[src/rtl/npc_pkg.sv]
// npc_pkg: shared constants and FSM encoding for the next-PC unit
package npc_pkg;
  localparam int ADDR_W = 32;
  localparam logic [ADDR_W-1:0] DEFAULT_RESET_PC = 32'h0000_3000;
  typedef enum logic {SEQ = 1'b0, PEND = 1'b1} npc_state_e;
endpackage

[src/rtl/next_pc_unit_if.sv]
// next_pc_unit_if: control inputs and PC outputs of the next-PC unit
interface next_pc_unit_if #(parameter int RAS_DEPTH = 4);
  import npc_pkg::*;
  localparam int CW = $clog2(RAS_DEPTH + 1);
  logic en;
  logic redirect;
  logic [ADDR_W-1:0] redirect_pc;
  logic br_taken;
  logic [15:0] br_imm;
  logic jump;
  logic [25:0] jump_index;
  logic link;
  logic jr;
  logic [ADDR_W-1:0] jr_target;
  logic [ADDR_W-1:0] pc;
  logic [ADDR_W-1:0] pc_plus4;
  logic [ADDR_W-1:0] link_addr;
  logic pending;
  logic ras_mispredict;
  logic [CW-1:0] ras_count;
  modport master (
    output en, redirect, redirect_pc, br_taken, br_imm, jump, jump_index, link, jr, jr_target,
    input pc, pc_plus4, link_addr, pending, ras_mispredict, ras_count
  );
  modport slave (
    input en, redirect, redirect_pc, br_taken, br_imm, jump, jump_index, link, jr, jr_target,
    output pc, pc_plus4, link_addr, pending, ras_mispredict, ras_count
  );
endinterface

[src/rtl/npc_ras.sv]
// npc_ras: circular return-address stack; a push when full overwrites the oldest entry
module npc_ras import npc_pkg::*; #(
  parameter int DEPTH = 4,
  localparam int CW = $clog2(DEPTH + 1),
  localparam int PW = $clog2(DEPTH)
) (
  input  logic              clk,
  input  logic              reset,
  input  logic              push,
  input  logic              pop,
  input  logic [ADDR_W-1:0] push_data,
  output logic [ADDR_W-1:0] top,
  output logic [CW-1:0]     count
);
  logic [ADDR_W-1:0] mem [DEPTH];
  logic [PW-1:0] ptr;
  assign top = mem[ptr - PW'(1)];
  // ptr is the next write slot; wrapping onto the oldest entry gives the overwrite
  always_ff @(posedge clk) begin
    if (reset) begin
      ptr <= '0;
      count <= '0;
    end else if (push) begin
      mem[ptr] <= push_data;
      ptr <= ptr + PW'(1);
      count <= (count == CW'(DEPTH)) ? count : count + CW'(1);
    end else if (pop && count != '0) begin
      ptr <= ptr - PW'(1);
      count <= count - CW'(1);
    end
  end
endmodule

[src/rtl/next_pc_unit.sv]
// next_pc_unit: fetch PC sequencing with optional delay slot and return-address prediction
module next_pc_unit import npc_pkg::*; #(
  parameter logic [ADDR_W-1:0] RESET_PC = DEFAULT_RESET_PC,
  parameter int DELAY_SLOT = 0,
  parameter int RAS_DEPTH = 4,
  localparam int CW = $clog2(RAS_DEPTH + 1)
) (
  input logic clk,
  input logic reset,
  next_pc_unit_if.slave bus
);
  npc_state_e state, state_d;
  logic [ADDR_W-1:0] pc, pc_d, lat, lat_d, pc_plus4, link_addr, br_tgt, j_tgt, tgt, ras_top;
  logic [CW-1:0] ras_count;
  logic ctrl, accept, acc_jr, acc_push, mp;
  assign pc_plus4 = pc + 32'd4;
  assign link_addr = pc + ((DELAY_SLOT != 0) ? 32'd8 : 32'd4);
  assign br_tgt = pc_plus4 + {{14{bus.br_imm[15]}}, bus.br_imm, 2'b00};
  assign j_tgt = {pc_plus4[31:28], bus.jump_index, 2'b00};
  assign tgt = bus.jr ? bus.jr_target : bus.jump ? j_tgt : br_tgt;
  assign ctrl = bus.jr | bus.jump | bus.br_taken;
  assign accept = bus.en & ~bus.redirect & (state == SEQ);
  assign acc_jr = accept & bus.jr;
  assign acc_push = accept & ~bus.jr & bus.jump & bus.link;
  // next PC and delay-slot state; redirect wins and drops any latched target
  always_comb begin
    state_d = state;
    pc_d = pc;
    lat_d = lat;
    if (bus.en) begin
      if (bus.redirect) begin
        pc_d = bus.redirect_pc;
        state_d = SEQ;
        lat_d = '0;
      end else if (state == PEND) begin
        pc_d = lat;
        state_d = SEQ;
        lat_d = '0;
      end else if (DELAY_SLOT != 0 && ctrl) begin
        pc_d = pc_plus4;
        lat_d = tgt;
        state_d = PEND;
      end else begin
        pc_d = ctrl ? tgt : pc_plus4;
      end
    end
  end
  // state registers and one-cycle mispredict flag for accepted jr
  always_ff @(posedge clk) begin
    if (reset) begin
      state <= SEQ;
      pc <= RESET_PC;
      lat <= '0;
      mp <= 1'b0;
    end else begin
      state <= state_d;
      pc <= pc_d;
      lat <= lat_d;
      mp <= acc_jr & (ras_count == '0 || ras_top != bus.jr_target);
    end
  end
  npc_ras #(.DEPTH(RAS_DEPTH)) u_ras (
    .clk(clk),
    .reset(reset),
    .push(acc_push),
    .pop(acc_jr),
    .push_data(link_addr),
    .top(ras_top),
    .count(ras_count)
  );
  assign bus.pc = pc;
  assign bus.pc_plus4 = pc_plus4;
  assign bus.link_addr = link_addr;
  assign bus.pending = (state == PEND);
  assign bus.ras_mispredict = mp;
  assign bus.ras_count = ras_count;
endmodule

[src/flat_wrapper.sv]
// flat-port wrapper written by rule: the top's interface ports become plain ports
module next_pc_unit_flat import npc_pkg::*;
#(
  parameter logic [ADDR_W-1:0] RESET_PC = DEFAULT_RESET_PC,
  parameter int DELAY_SLOT = 0,
  parameter int RAS_DEPTH = 4,
  localparam int CW = $clog2(RAS_DEPTH + 1)
)
  (clk, reset, bus_en, bus_redirect, bus_redirect_pc, bus_br_taken, bus_br_imm, bus_jump, bus_jump_index, bus_link, bus_jr, bus_jr_target, bus_pc, bus_pc_plus4, bus_link_addr, bus_pending, bus_ras_mispredict, bus_ras_count);
  next_pc_unit_if #(.RAS_DEPTH(RAS_DEPTH)) bus_i ();
  input logic clk;
  input logic reset;
  input wire logic [$bits(bus_i.en)-1:0] bus_en;
  input wire logic [$bits(bus_i.redirect)-1:0] bus_redirect;
  input wire logic [$bits(bus_i.redirect_pc)-1:0] bus_redirect_pc;
  input wire logic [$bits(bus_i.br_taken)-1:0] bus_br_taken;
  input wire logic [$bits(bus_i.br_imm)-1:0] bus_br_imm;
  input wire logic [$bits(bus_i.jump)-1:0] bus_jump;
  input wire logic [$bits(bus_i.jump_index)-1:0] bus_jump_index;
  input wire logic [$bits(bus_i.link)-1:0] bus_link;
  input wire logic [$bits(bus_i.jr)-1:0] bus_jr;
  input wire logic [$bits(bus_i.jr_target)-1:0] bus_jr_target;
  output wire logic [$bits(bus_i.pc)-1:0] bus_pc;
  output wire logic [$bits(bus_i.pc_plus4)-1:0] bus_pc_plus4;
  output wire logic [$bits(bus_i.link_addr)-1:0] bus_link_addr;
  output wire logic [$bits(bus_i.pending)-1:0] bus_pending;
  output wire logic [$bits(bus_i.ras_mispredict)-1:0] bus_ras_mispredict;
  output wire logic [$bits(bus_i.ras_count)-1:0] bus_ras_count;
  assign bus_i.en = bus_en;
  assign bus_i.redirect = bus_redirect;
  assign bus_i.redirect_pc = bus_redirect_pc;
  assign bus_i.br_taken = bus_br_taken;
  assign bus_i.br_imm = bus_br_imm;
  assign bus_i.jump = bus_jump;
  assign bus_i.jump_index = bus_jump_index;
  assign bus_i.link = bus_link;
  assign bus_i.jr = bus_jr;
  assign bus_i.jr_target = bus_jr_target;
  assign bus_pc = bus_i.pc;
  assign bus_pc_plus4 = bus_i.pc_plus4;
  assign bus_link_addr = bus_i.link_addr;
  assign bus_pending = bus_i.pending;
  assign bus_ras_mispredict = bus_i.ras_mispredict;
  assign bus_ras_count = bus_i.ras_count;
  next_pc_unit #(.RESET_PC(RESET_PC), .DELAY_SLOT(DELAY_SLOT), .RAS_DEPTH(RAS_DEPTH)) u_core (.clk(clk), .reset(reset), .bus(bus_i));
endmodule
[config.mk]
export PLATFORM = ihp-sg13g2
export DESIGN_NAME = next_pc_unit_flat
export DESIGN_NICKNAME = d
export VERILOG_FILES = /design/src/rtl/npc_pkg.sv /design/src/rtl/next_pc_unit_if.sv /design/src/rtl/npc_ras.sv /design/src/rtl/next_pc_unit.sv /design/src/flat_wrapper.sv
export SDC_FILE = /design/constraint.sdc
export NUM_CORES = 1
export LEC_CHECK = 0
export ABC_CLOCK_PERIOD_IN_PS = 3300
export BUFFER_PORTS_ARGS = -buffer_cell sg13g2_buf_2
export CELL_PAD_IN_SITES_DETAIL_PLACEMENT = 1
export CELL_PAD_IN_SITES_GLOBAL_PLACEMENT = 2
export CORE_ASPECT_RATIO = 0.5
export CORE_MARGIN = 20
export CORE_UTILIZATION = 37
export CTS_BUF_LIST = sg13g2_buf_2 sg13g2_buf_4 sg13g2_buf_8
export DETAILED_ROUTE_END_ITERATION = 10
export GPL_TIMING_DRIVEN = 0
export PLACE_DENSITY = 0.85
export SYNTH_ARGS = -nofsm -noshare
export SYNTH_HDL_FRONTEND = slang
export SYNTH_SLANG_ARGS = --single-unit
[constraint.sdc]
create_clock -name clk -period 3.3 [get_ports clk]
set_clock_uncertainty 0.2 [all_clocks]
set_input_delay 0.99 -clock clk [delete_from_list [all_inputs] [get_ports clk]]
set_output_delay 0.99 -clock clk [all_outputs]
set_load 0.01 [all_outputs]
==> impl_metrics.tcl, run 1 <==
set metrics [dict create \
    run_status "finished with violations" \
    violations "max-fanout violations" \
    worstPathMaxFanout 5 \
    leakagePower_nw 1620 \
    min_to "u_core.u_ras.mem[2][24]" \
    coreArea_mm2 0.0522 \
    intPower_mw 4.31 \
    utilization_pct 48.5 \
    place_hpwl_um 58600 \
    port-buffer-count 199 \
    r2r_setup_slack_ps 210 \
    metal2_length_um 37000 \
    area_growth_pct 26.4 \
    pin_count 215 \
    hold_start "u_core.u_ras.mem[2][24]" \
    dr_wl_metal4_um 3570 \
    worstReg2RegEnd "u_core.bus.pc[29]" \
    cts_buffers 49 \
    pwr-share-clk_pct 32.0 \
    ir_drop_mv 4.65 \
    first_pass_iters 5 \
    worst_setup_path_start_kind "flop" \
    clockBufferDepth 3 \
    die_area_mm2 0.0755 \
    required_ps 2110 \
    worst_pin_slew_ps 596 \
    synth.cell_area_mm2 0.0200 \
    rsz0062_at_grt "true" \
    swShare_pct 22.3 \
    first_iter_violations 802 \
    cts_max_level 5 \
    r2r-start "u_core.bus.pc[3]" \
    grt_max_degree 17 \
    finalHoldWorstSlack_ps 83.8 \
    slew_headroom_pct 76.2 \
    synth.avg_cell_area_um2 15.0 \
    whs_path_depth 2 \
    reg2regPathDepth 18 \
    drv_fanout 1 \
    cp-end-kind "output pin" \
    vias 11700 \
    clk_pin_slew_ps 40 \
    yosysSeqAreaShare_pct 40.6 \
    synthCells 1333 \
    power_mw 5.54 \
    layout-drive-gt1-share_pct 16.6 \
    critPathKind "reg2out" \
    placed_area_mm2 0.0236 \
    hold_viol 0 \
    fin_crit_sh_pct 99.5 \
    grt_pass1_wl_um 102000 \
    seq_power_share_pct 53.6 \
    powerDensity_mw_per_mm2 219 \
    die_height_um 205 \
    clock-sinks 166 \
    cts_root_buf "buf_8" \
    overflow 0 \
    grt_use_total_pct 12.1 \
    worstPathArrival_ps 2090 \
    power_switching_mw 1.24 \
    avgViaCountPerCell 6.24 \
    cap_violations 0 \
    gp_congestion 0.519 \
    drv_slew 0 \
    die_w_um 369 \
    rows 42 \
    stdcell_area_mm2 0.0253 \
    hold_class "reg2reg" \
    finalSetupViolations 0 \
    comb_power_share_pct 14.3 \
    initial_utilization_pct 38.4 \
    antenna_cells 0 \
    holdBufCountCts 0 \
    nets 1989 \
    ys_warn_count 1 \
    synthDistinctLibCells 35 \
    max_freq_mhz 304 \
    dominantRegCellSynth "dfrbpq_1" \
    final_cell_mix "252 x buf_1, 215 x buf_2, 166 x tiehi, 159 x dfrbpq_1, 129 x nor2_1" \
    drc 0 \
    fin_crit_ps 3280 \
    clock_latency_ps 320 \
    wl_per_cell_um 38.4 \
    cts_tree "done" \
    tapCellCount 0 \
    wl_metal3_um 31200 \
    drtAntennaViolNets 0 \
    antenna_found_initial 0 \
    layout_commonest_cell "buf_1" \
    ys_ff_latch 166 \
    grt_pass1_vias 12000 \
    wirelength_um 72100 \
]
power groups by stage:
stage / clock network [mW] / logic [mW] / registers, mW
floorplan: 0 / 0.428 / 2.97
global placement: 0 / 0.713 / 2.98
detailed placement: 0 / 0.756 / 2.99
CTS: 1.77 / 0.774 / 2.97
global route: 1.86 / 0.866 / 2.98
finish: 1.78 / 0.794 / 2.97
worst max-delay path by stage:
stage / cells after the start / endpoint / slack, ps / start
2_1_floorplan: 14 / u_core.bus.pc[29] / 210 / bus_br_imm[0]
3_3_place_gp: 14 / bus_pc_plus4[31] / -290 / u_core.bus.pc[2]
3_5_place_dp: 16 / bus_pc_plus4[31] / -740 / u_core.bus.pc[3]
4_1_cts: 15 / bus_pc_plus4[31] / -90 / u_core.bus.pc[4]
5_1_grt: 13 / bus_pc_plus4[31] / -120 / u_core.bus.pc[6]
6_report: 13 / bus_pc_plus4[31] / 20 / u_core.bus.pc[3]
stage by stage:
stage                     std cells  setup TNS [ps]  worst slack (ps)
after floorplan                1498               0               206
after global placement         1697           -2810              -290
after detailed placement       1778          -26060              -740
after CTS                      1861            -124             -92.1
after global routing           1879            -306              -123
final                          1879               0              15.2
sequential cells by signal, indices dropped and copies added, names as in the netlist:
signal and cells:
u_core.u_ras.mem 128, u_core.bus.ras_mispredict 1, u_core.bus.pc 32, u_core.u_ras.count 3
u_core.u_ras.ptr 2
cells in the mapped netlist (all sizes together) (9+ instances only):
| master | n | area, µm² |
|---|---|---|
| a21o | 9 | 114 |
| a21oi | 126 | 1140 |
| a221oi | 36 | 523 |
| a22oi | 34 | 369 |
| and2 | 12 | 109 |
| and4 | 11 | 160 |
| buf | 158 | 1270 |
| dfrbpq | 166 | 8130 |
| inv | 80 | 435 |
| mux2 | 21 | 381 |
| mux4 | 32 | 1220 |
| nand2 | 128 | 929 |
| nand3 | 27 | 245 |
| nand4 | 21 | 229 |
| nor2 | 133 | 969 |
| nor2b | 12 | 109 |
| nor3 | 40 | 385 |
| nor4 | 23 | 305 |
| o21ai | 128 | 1160 |
| or4 | 11 | 160 |
| xnor2 | 67 | 973 |
| xor2 | 27 | 392 |
metal layers:
metal | vias to the layer above | track usage [%] | part of all wire, %
Metal2 | 5569 | 29.4 | 51
Metal1 | 5713 | - | -
Metal4 | 19 | 0.871 | 5.0
Metal5 | - | 0.0717 | 0.47
Metal3 | 419 | 19.4 | 43
cell type report:
type | instances | area, µm²
fill | 3751 | 26900
timing repair buffer | 338 | 2970
tie | 167 | 1210
multi-input combinational | 927 | 10200
buffer | 146 | 1140
clock buffer | 49 | 1160
clock inverter | 6 | 32.7
inverter | 80 | 448
sequential | 166 | 8140
logic make-up after synthesis:
group / share of synthesized area, %
AOI/OAI and AO/OA: 16.5
DFF: 40.6
muxes: 7.99
buffers and inverters: 8.50
other: 0.0724
and+or+nand+nor: 19.5
xor gates and xnor gates: 6.81
critical path: stages (launching register included):
cell      delay (ps)
dfrbpq_2         210
buf_16            80
and4_2           220
and4_1           210
and4_2           200
nand4_1          110
buf_2            120
or2_1            150
nor2_2            60
xnor2_1          130
buf_8            120
inv_4             20
buf_1             60
buf_2             80
timing repair:
| item | CTS | global route |
|---|---|---|
| pin swaps | 18 | 12 |
| gates resized for setup | 34 | 22 |
| setup buffers | 37 | 22 |
| setup endpoints to repair | 68 | 43 |
| gates cloned | 0 | 0 |
Power figures use the tool's default switching activity.
==> inputs of run 2 (changes only) <==
- CELL_PAD_IN_SITES_DETAIL_PLACEMENT: 1 -> unset
- CELL_PAD_IN_SITES_GLOBAL_PLACEMENT: 2 -> unset
- CORE_UTILIZATION: 37 -> 42
- GPL_TIMING_DRIVEN: 0 -> unset
- PLACE_DENSITY: 0.85 -> 0.65
==> run 2 against run 1 <==
  * The run still ends with max-fanout violations unresolved
  * Critical endpoint is now bus_link_addr[15]
  * Die area is 10% lower
  * Largest power group unchanged
  * Global-route usage is 1.7 points lower
  * Combinational power shrank 12%
  * Largest cell class unchanged
==> impl_metrics.tcl, run 2 (synthesis results as in run 1) <==
set metrics [dict create \
    run_status "finished with violations" \
    violations "max-fanout violations" \
    swShare_pct 20.9 \
    hold_viol 0 \
    grt_pass1_vias 10900 \
    power_switching_mw 1.13 \
    critPathMostFrequentCell "buf_1" \
    comb_power_share_pct 12.9 \
    reg2regPathDepth 14 \
    grt_use_total_pct 10.5 \
    seq_power_share_pct 55.0 \
    pin_count 215 \
    top_regs "u_core.u_ras.mem x128, u_core.bus.pc x32, u_core.u_ras.count x3" \
    fin_crit_ps 3150 \
    slew_headroom_pct 79.1 \
    startpoint "u_core.bus.pc[5]" \
    timing.final.ws_setup_ps 146 \
    die_height_um 194 \
    first_pass_iters 7 \
    wl_per_cell_um 31.5 \
    regMostFlops "u_core.u_ras.mem" \
    layout-drive-gt1-share_pct 16.3 \
    die_area_mm2 0.0679 \
    place_hpwl_um 45900 \
    tapCellCount 0 \
    crit_chain "buf_1 > nand4_1 > buf_2 > buf_1 > nor4_2 > buf_1 > and2_1 > xnor2_1 > inv_1 > buf_2" \
    pwr-share-clk_pct 32.1 \
    antenna_found_initial 0 \
    vias 11100 \
    die_w_um 349 \
    largest_reg_flops 128 \
    finalSetupViolations 0 \
    coreArea_mm2 0.0467 \
    hold_start "u_core.u_ras.mem[2][22]" \
    holdBufCountCts 0 \
    crit_family "buffers and inverters" \
    cts_root_buf "buf_8" \
    required_ps 2110 \
    powerDensity_mw_per_mm2 222 \
    leakagePower_nw 1520 \
    avgViaCountPerCell 6.27 \
    path_depth 10 \
    cp-end-kind "output pin" \
    grt.metal3_usage_pct 15.8 \
    nets 1883 \
    clock-sinks 166 \
    worstPathMaxFanout 7 \
    finalHoldWorstSlack_ps 81.5 \
    power_mw 5.40 \
    worst_pin_slew_ps 525 \
    grt_max_degree 17 \
    worst_path_max_delay_cell "nor4_2" \
    final_cell_mix "221 x buf_2, 166 x tiehi, 163 x dfrbpq_1, 155 x buf_1, 132 x nor2_1" \
    r2r-start "u_core.bus.pc[6]" \
    grt_pass1_wl_um 82500 \
    clockBufferDepth 3 \
    worstPathArrival_ps 1960 \
    metal2_usage_pct 26.5 \
    overflow 0 \
    top_usage_layer "Metal2" \
    max_stage_delay_ps 210 \
    layout_commonest_cell "buf_2" \
    area_growth_pct 21.4 \
    antenna_cells 0 \
    critPathKind "reg2out" \
    rsz0062_at_grt "false" \
    globalRoutemetal4Util_pct 0.776 \
    fin_crit_sh_pct 95.6 \
    post-place-cells 1704 \
    whs_path_depth 2 \
    cap_violations 0 \
    clk_pin_slew_ps 30 \
    fin_setup_tns_ps 0 \
    drv_fanout 1 \
    cts_buffers 49 \
    hold_class "reg2reg" \
    drc 0 \
    intPower_mw 4.27 \
    cts_tree "done" \
    wirelength_um 55900 \
    drtAntennaViolNets 0 \
    place_ws_ps -55.9 \
    cts_max_level 5 \
    first_iter_violations 646 \
    drv_slew 0 \
    clock_latency_ps 310 \
    cp_num_buf_inv 6 \
    gp_congestion 0.511 \
    port-buffer-count 213 \
    worst_setup_path_start_kind "flop" \
    instances_no_fill 1773 \
    ir_drop_mv 4.97 \
    max_freq_mhz 317 \
    rows 40 \
    initial_utilization_pct 42.9 \
]
run 2: layer usage:
layer   up-vias  wire [µm]
Metal5        -         74
Metal2     5160      29700
Metal3      461      22800
Metal4       12       3340
Metal1     5480          -
run 2: path summary, 6_finish.rpt:
| path | to | slack [ps] |
|---|---|---|
| setup / recovery | bus_link_addr[15] | 150 |
| hold / removal | u_core.u_ras.mem[2][22] | 80 |
| setup reg to reg | u_core.bus.pc[26] | 270 |
| hold reg to reg | u_core.u_ras.mem[2][22] | 80 |
run 2: worst register-to-register path, stage delays in order, from the launching register on:
cell and delay, ps:
dfrbpq_1 180, buf_1 180, nand4_1 370, buf_1 180, nor3_2 230, nor4_1 110, nor4_1 350, o21ai_1 110
a21oi_1 140, nor4_2 110, buf_1 170, or4_1 250, o21ai_1 120, mux2_1 190, nand2_1 40
run 2: cell type report:
class / count / area (µm²)
fill: 2694 / 22300
multi-input combinational: 927 / 10200
sequential: 166 / 8140
timing repair buffer: 378 / 3160
tie: 167 / 1210
clock buffer: 49 / 1160
inverter: 80 / 439
clock inverter: 6 / 32.7
run 2: timing repair:
action | in CTS | in global routing
hold endpoints to repair | 0 | 0
setup buffers | 1 | 13
pin swaps | 0 | 7
setup endpoints to repair | 8 | 20
resized for setup | 2 | 7
run 2: power groups by stage:
stage	logic [mW]	clock network, mW	registers, mW
after CTS	0.681	1.74	2.97
final	0.695	1.73	2.97
after detailed placement	0.677	0	2.99
after global placement	0.664	0	2.99
after floorplan	0.428	0	2.97
after global routing	0.759	1.84	2.98
run 2: through the flow:
| stage | cell area [µm²] | utilization (%) |
|---|---|---|
| after floorplan | 21200 | - |
| after global placement | 23000 | 49.3 |
| after detailed placement | 23000 | 49.3 |
| after CTS | 24200 | 51.9 |
| after global routing | 24300 | 52.1 |
| final | 24300 | 52.1 |
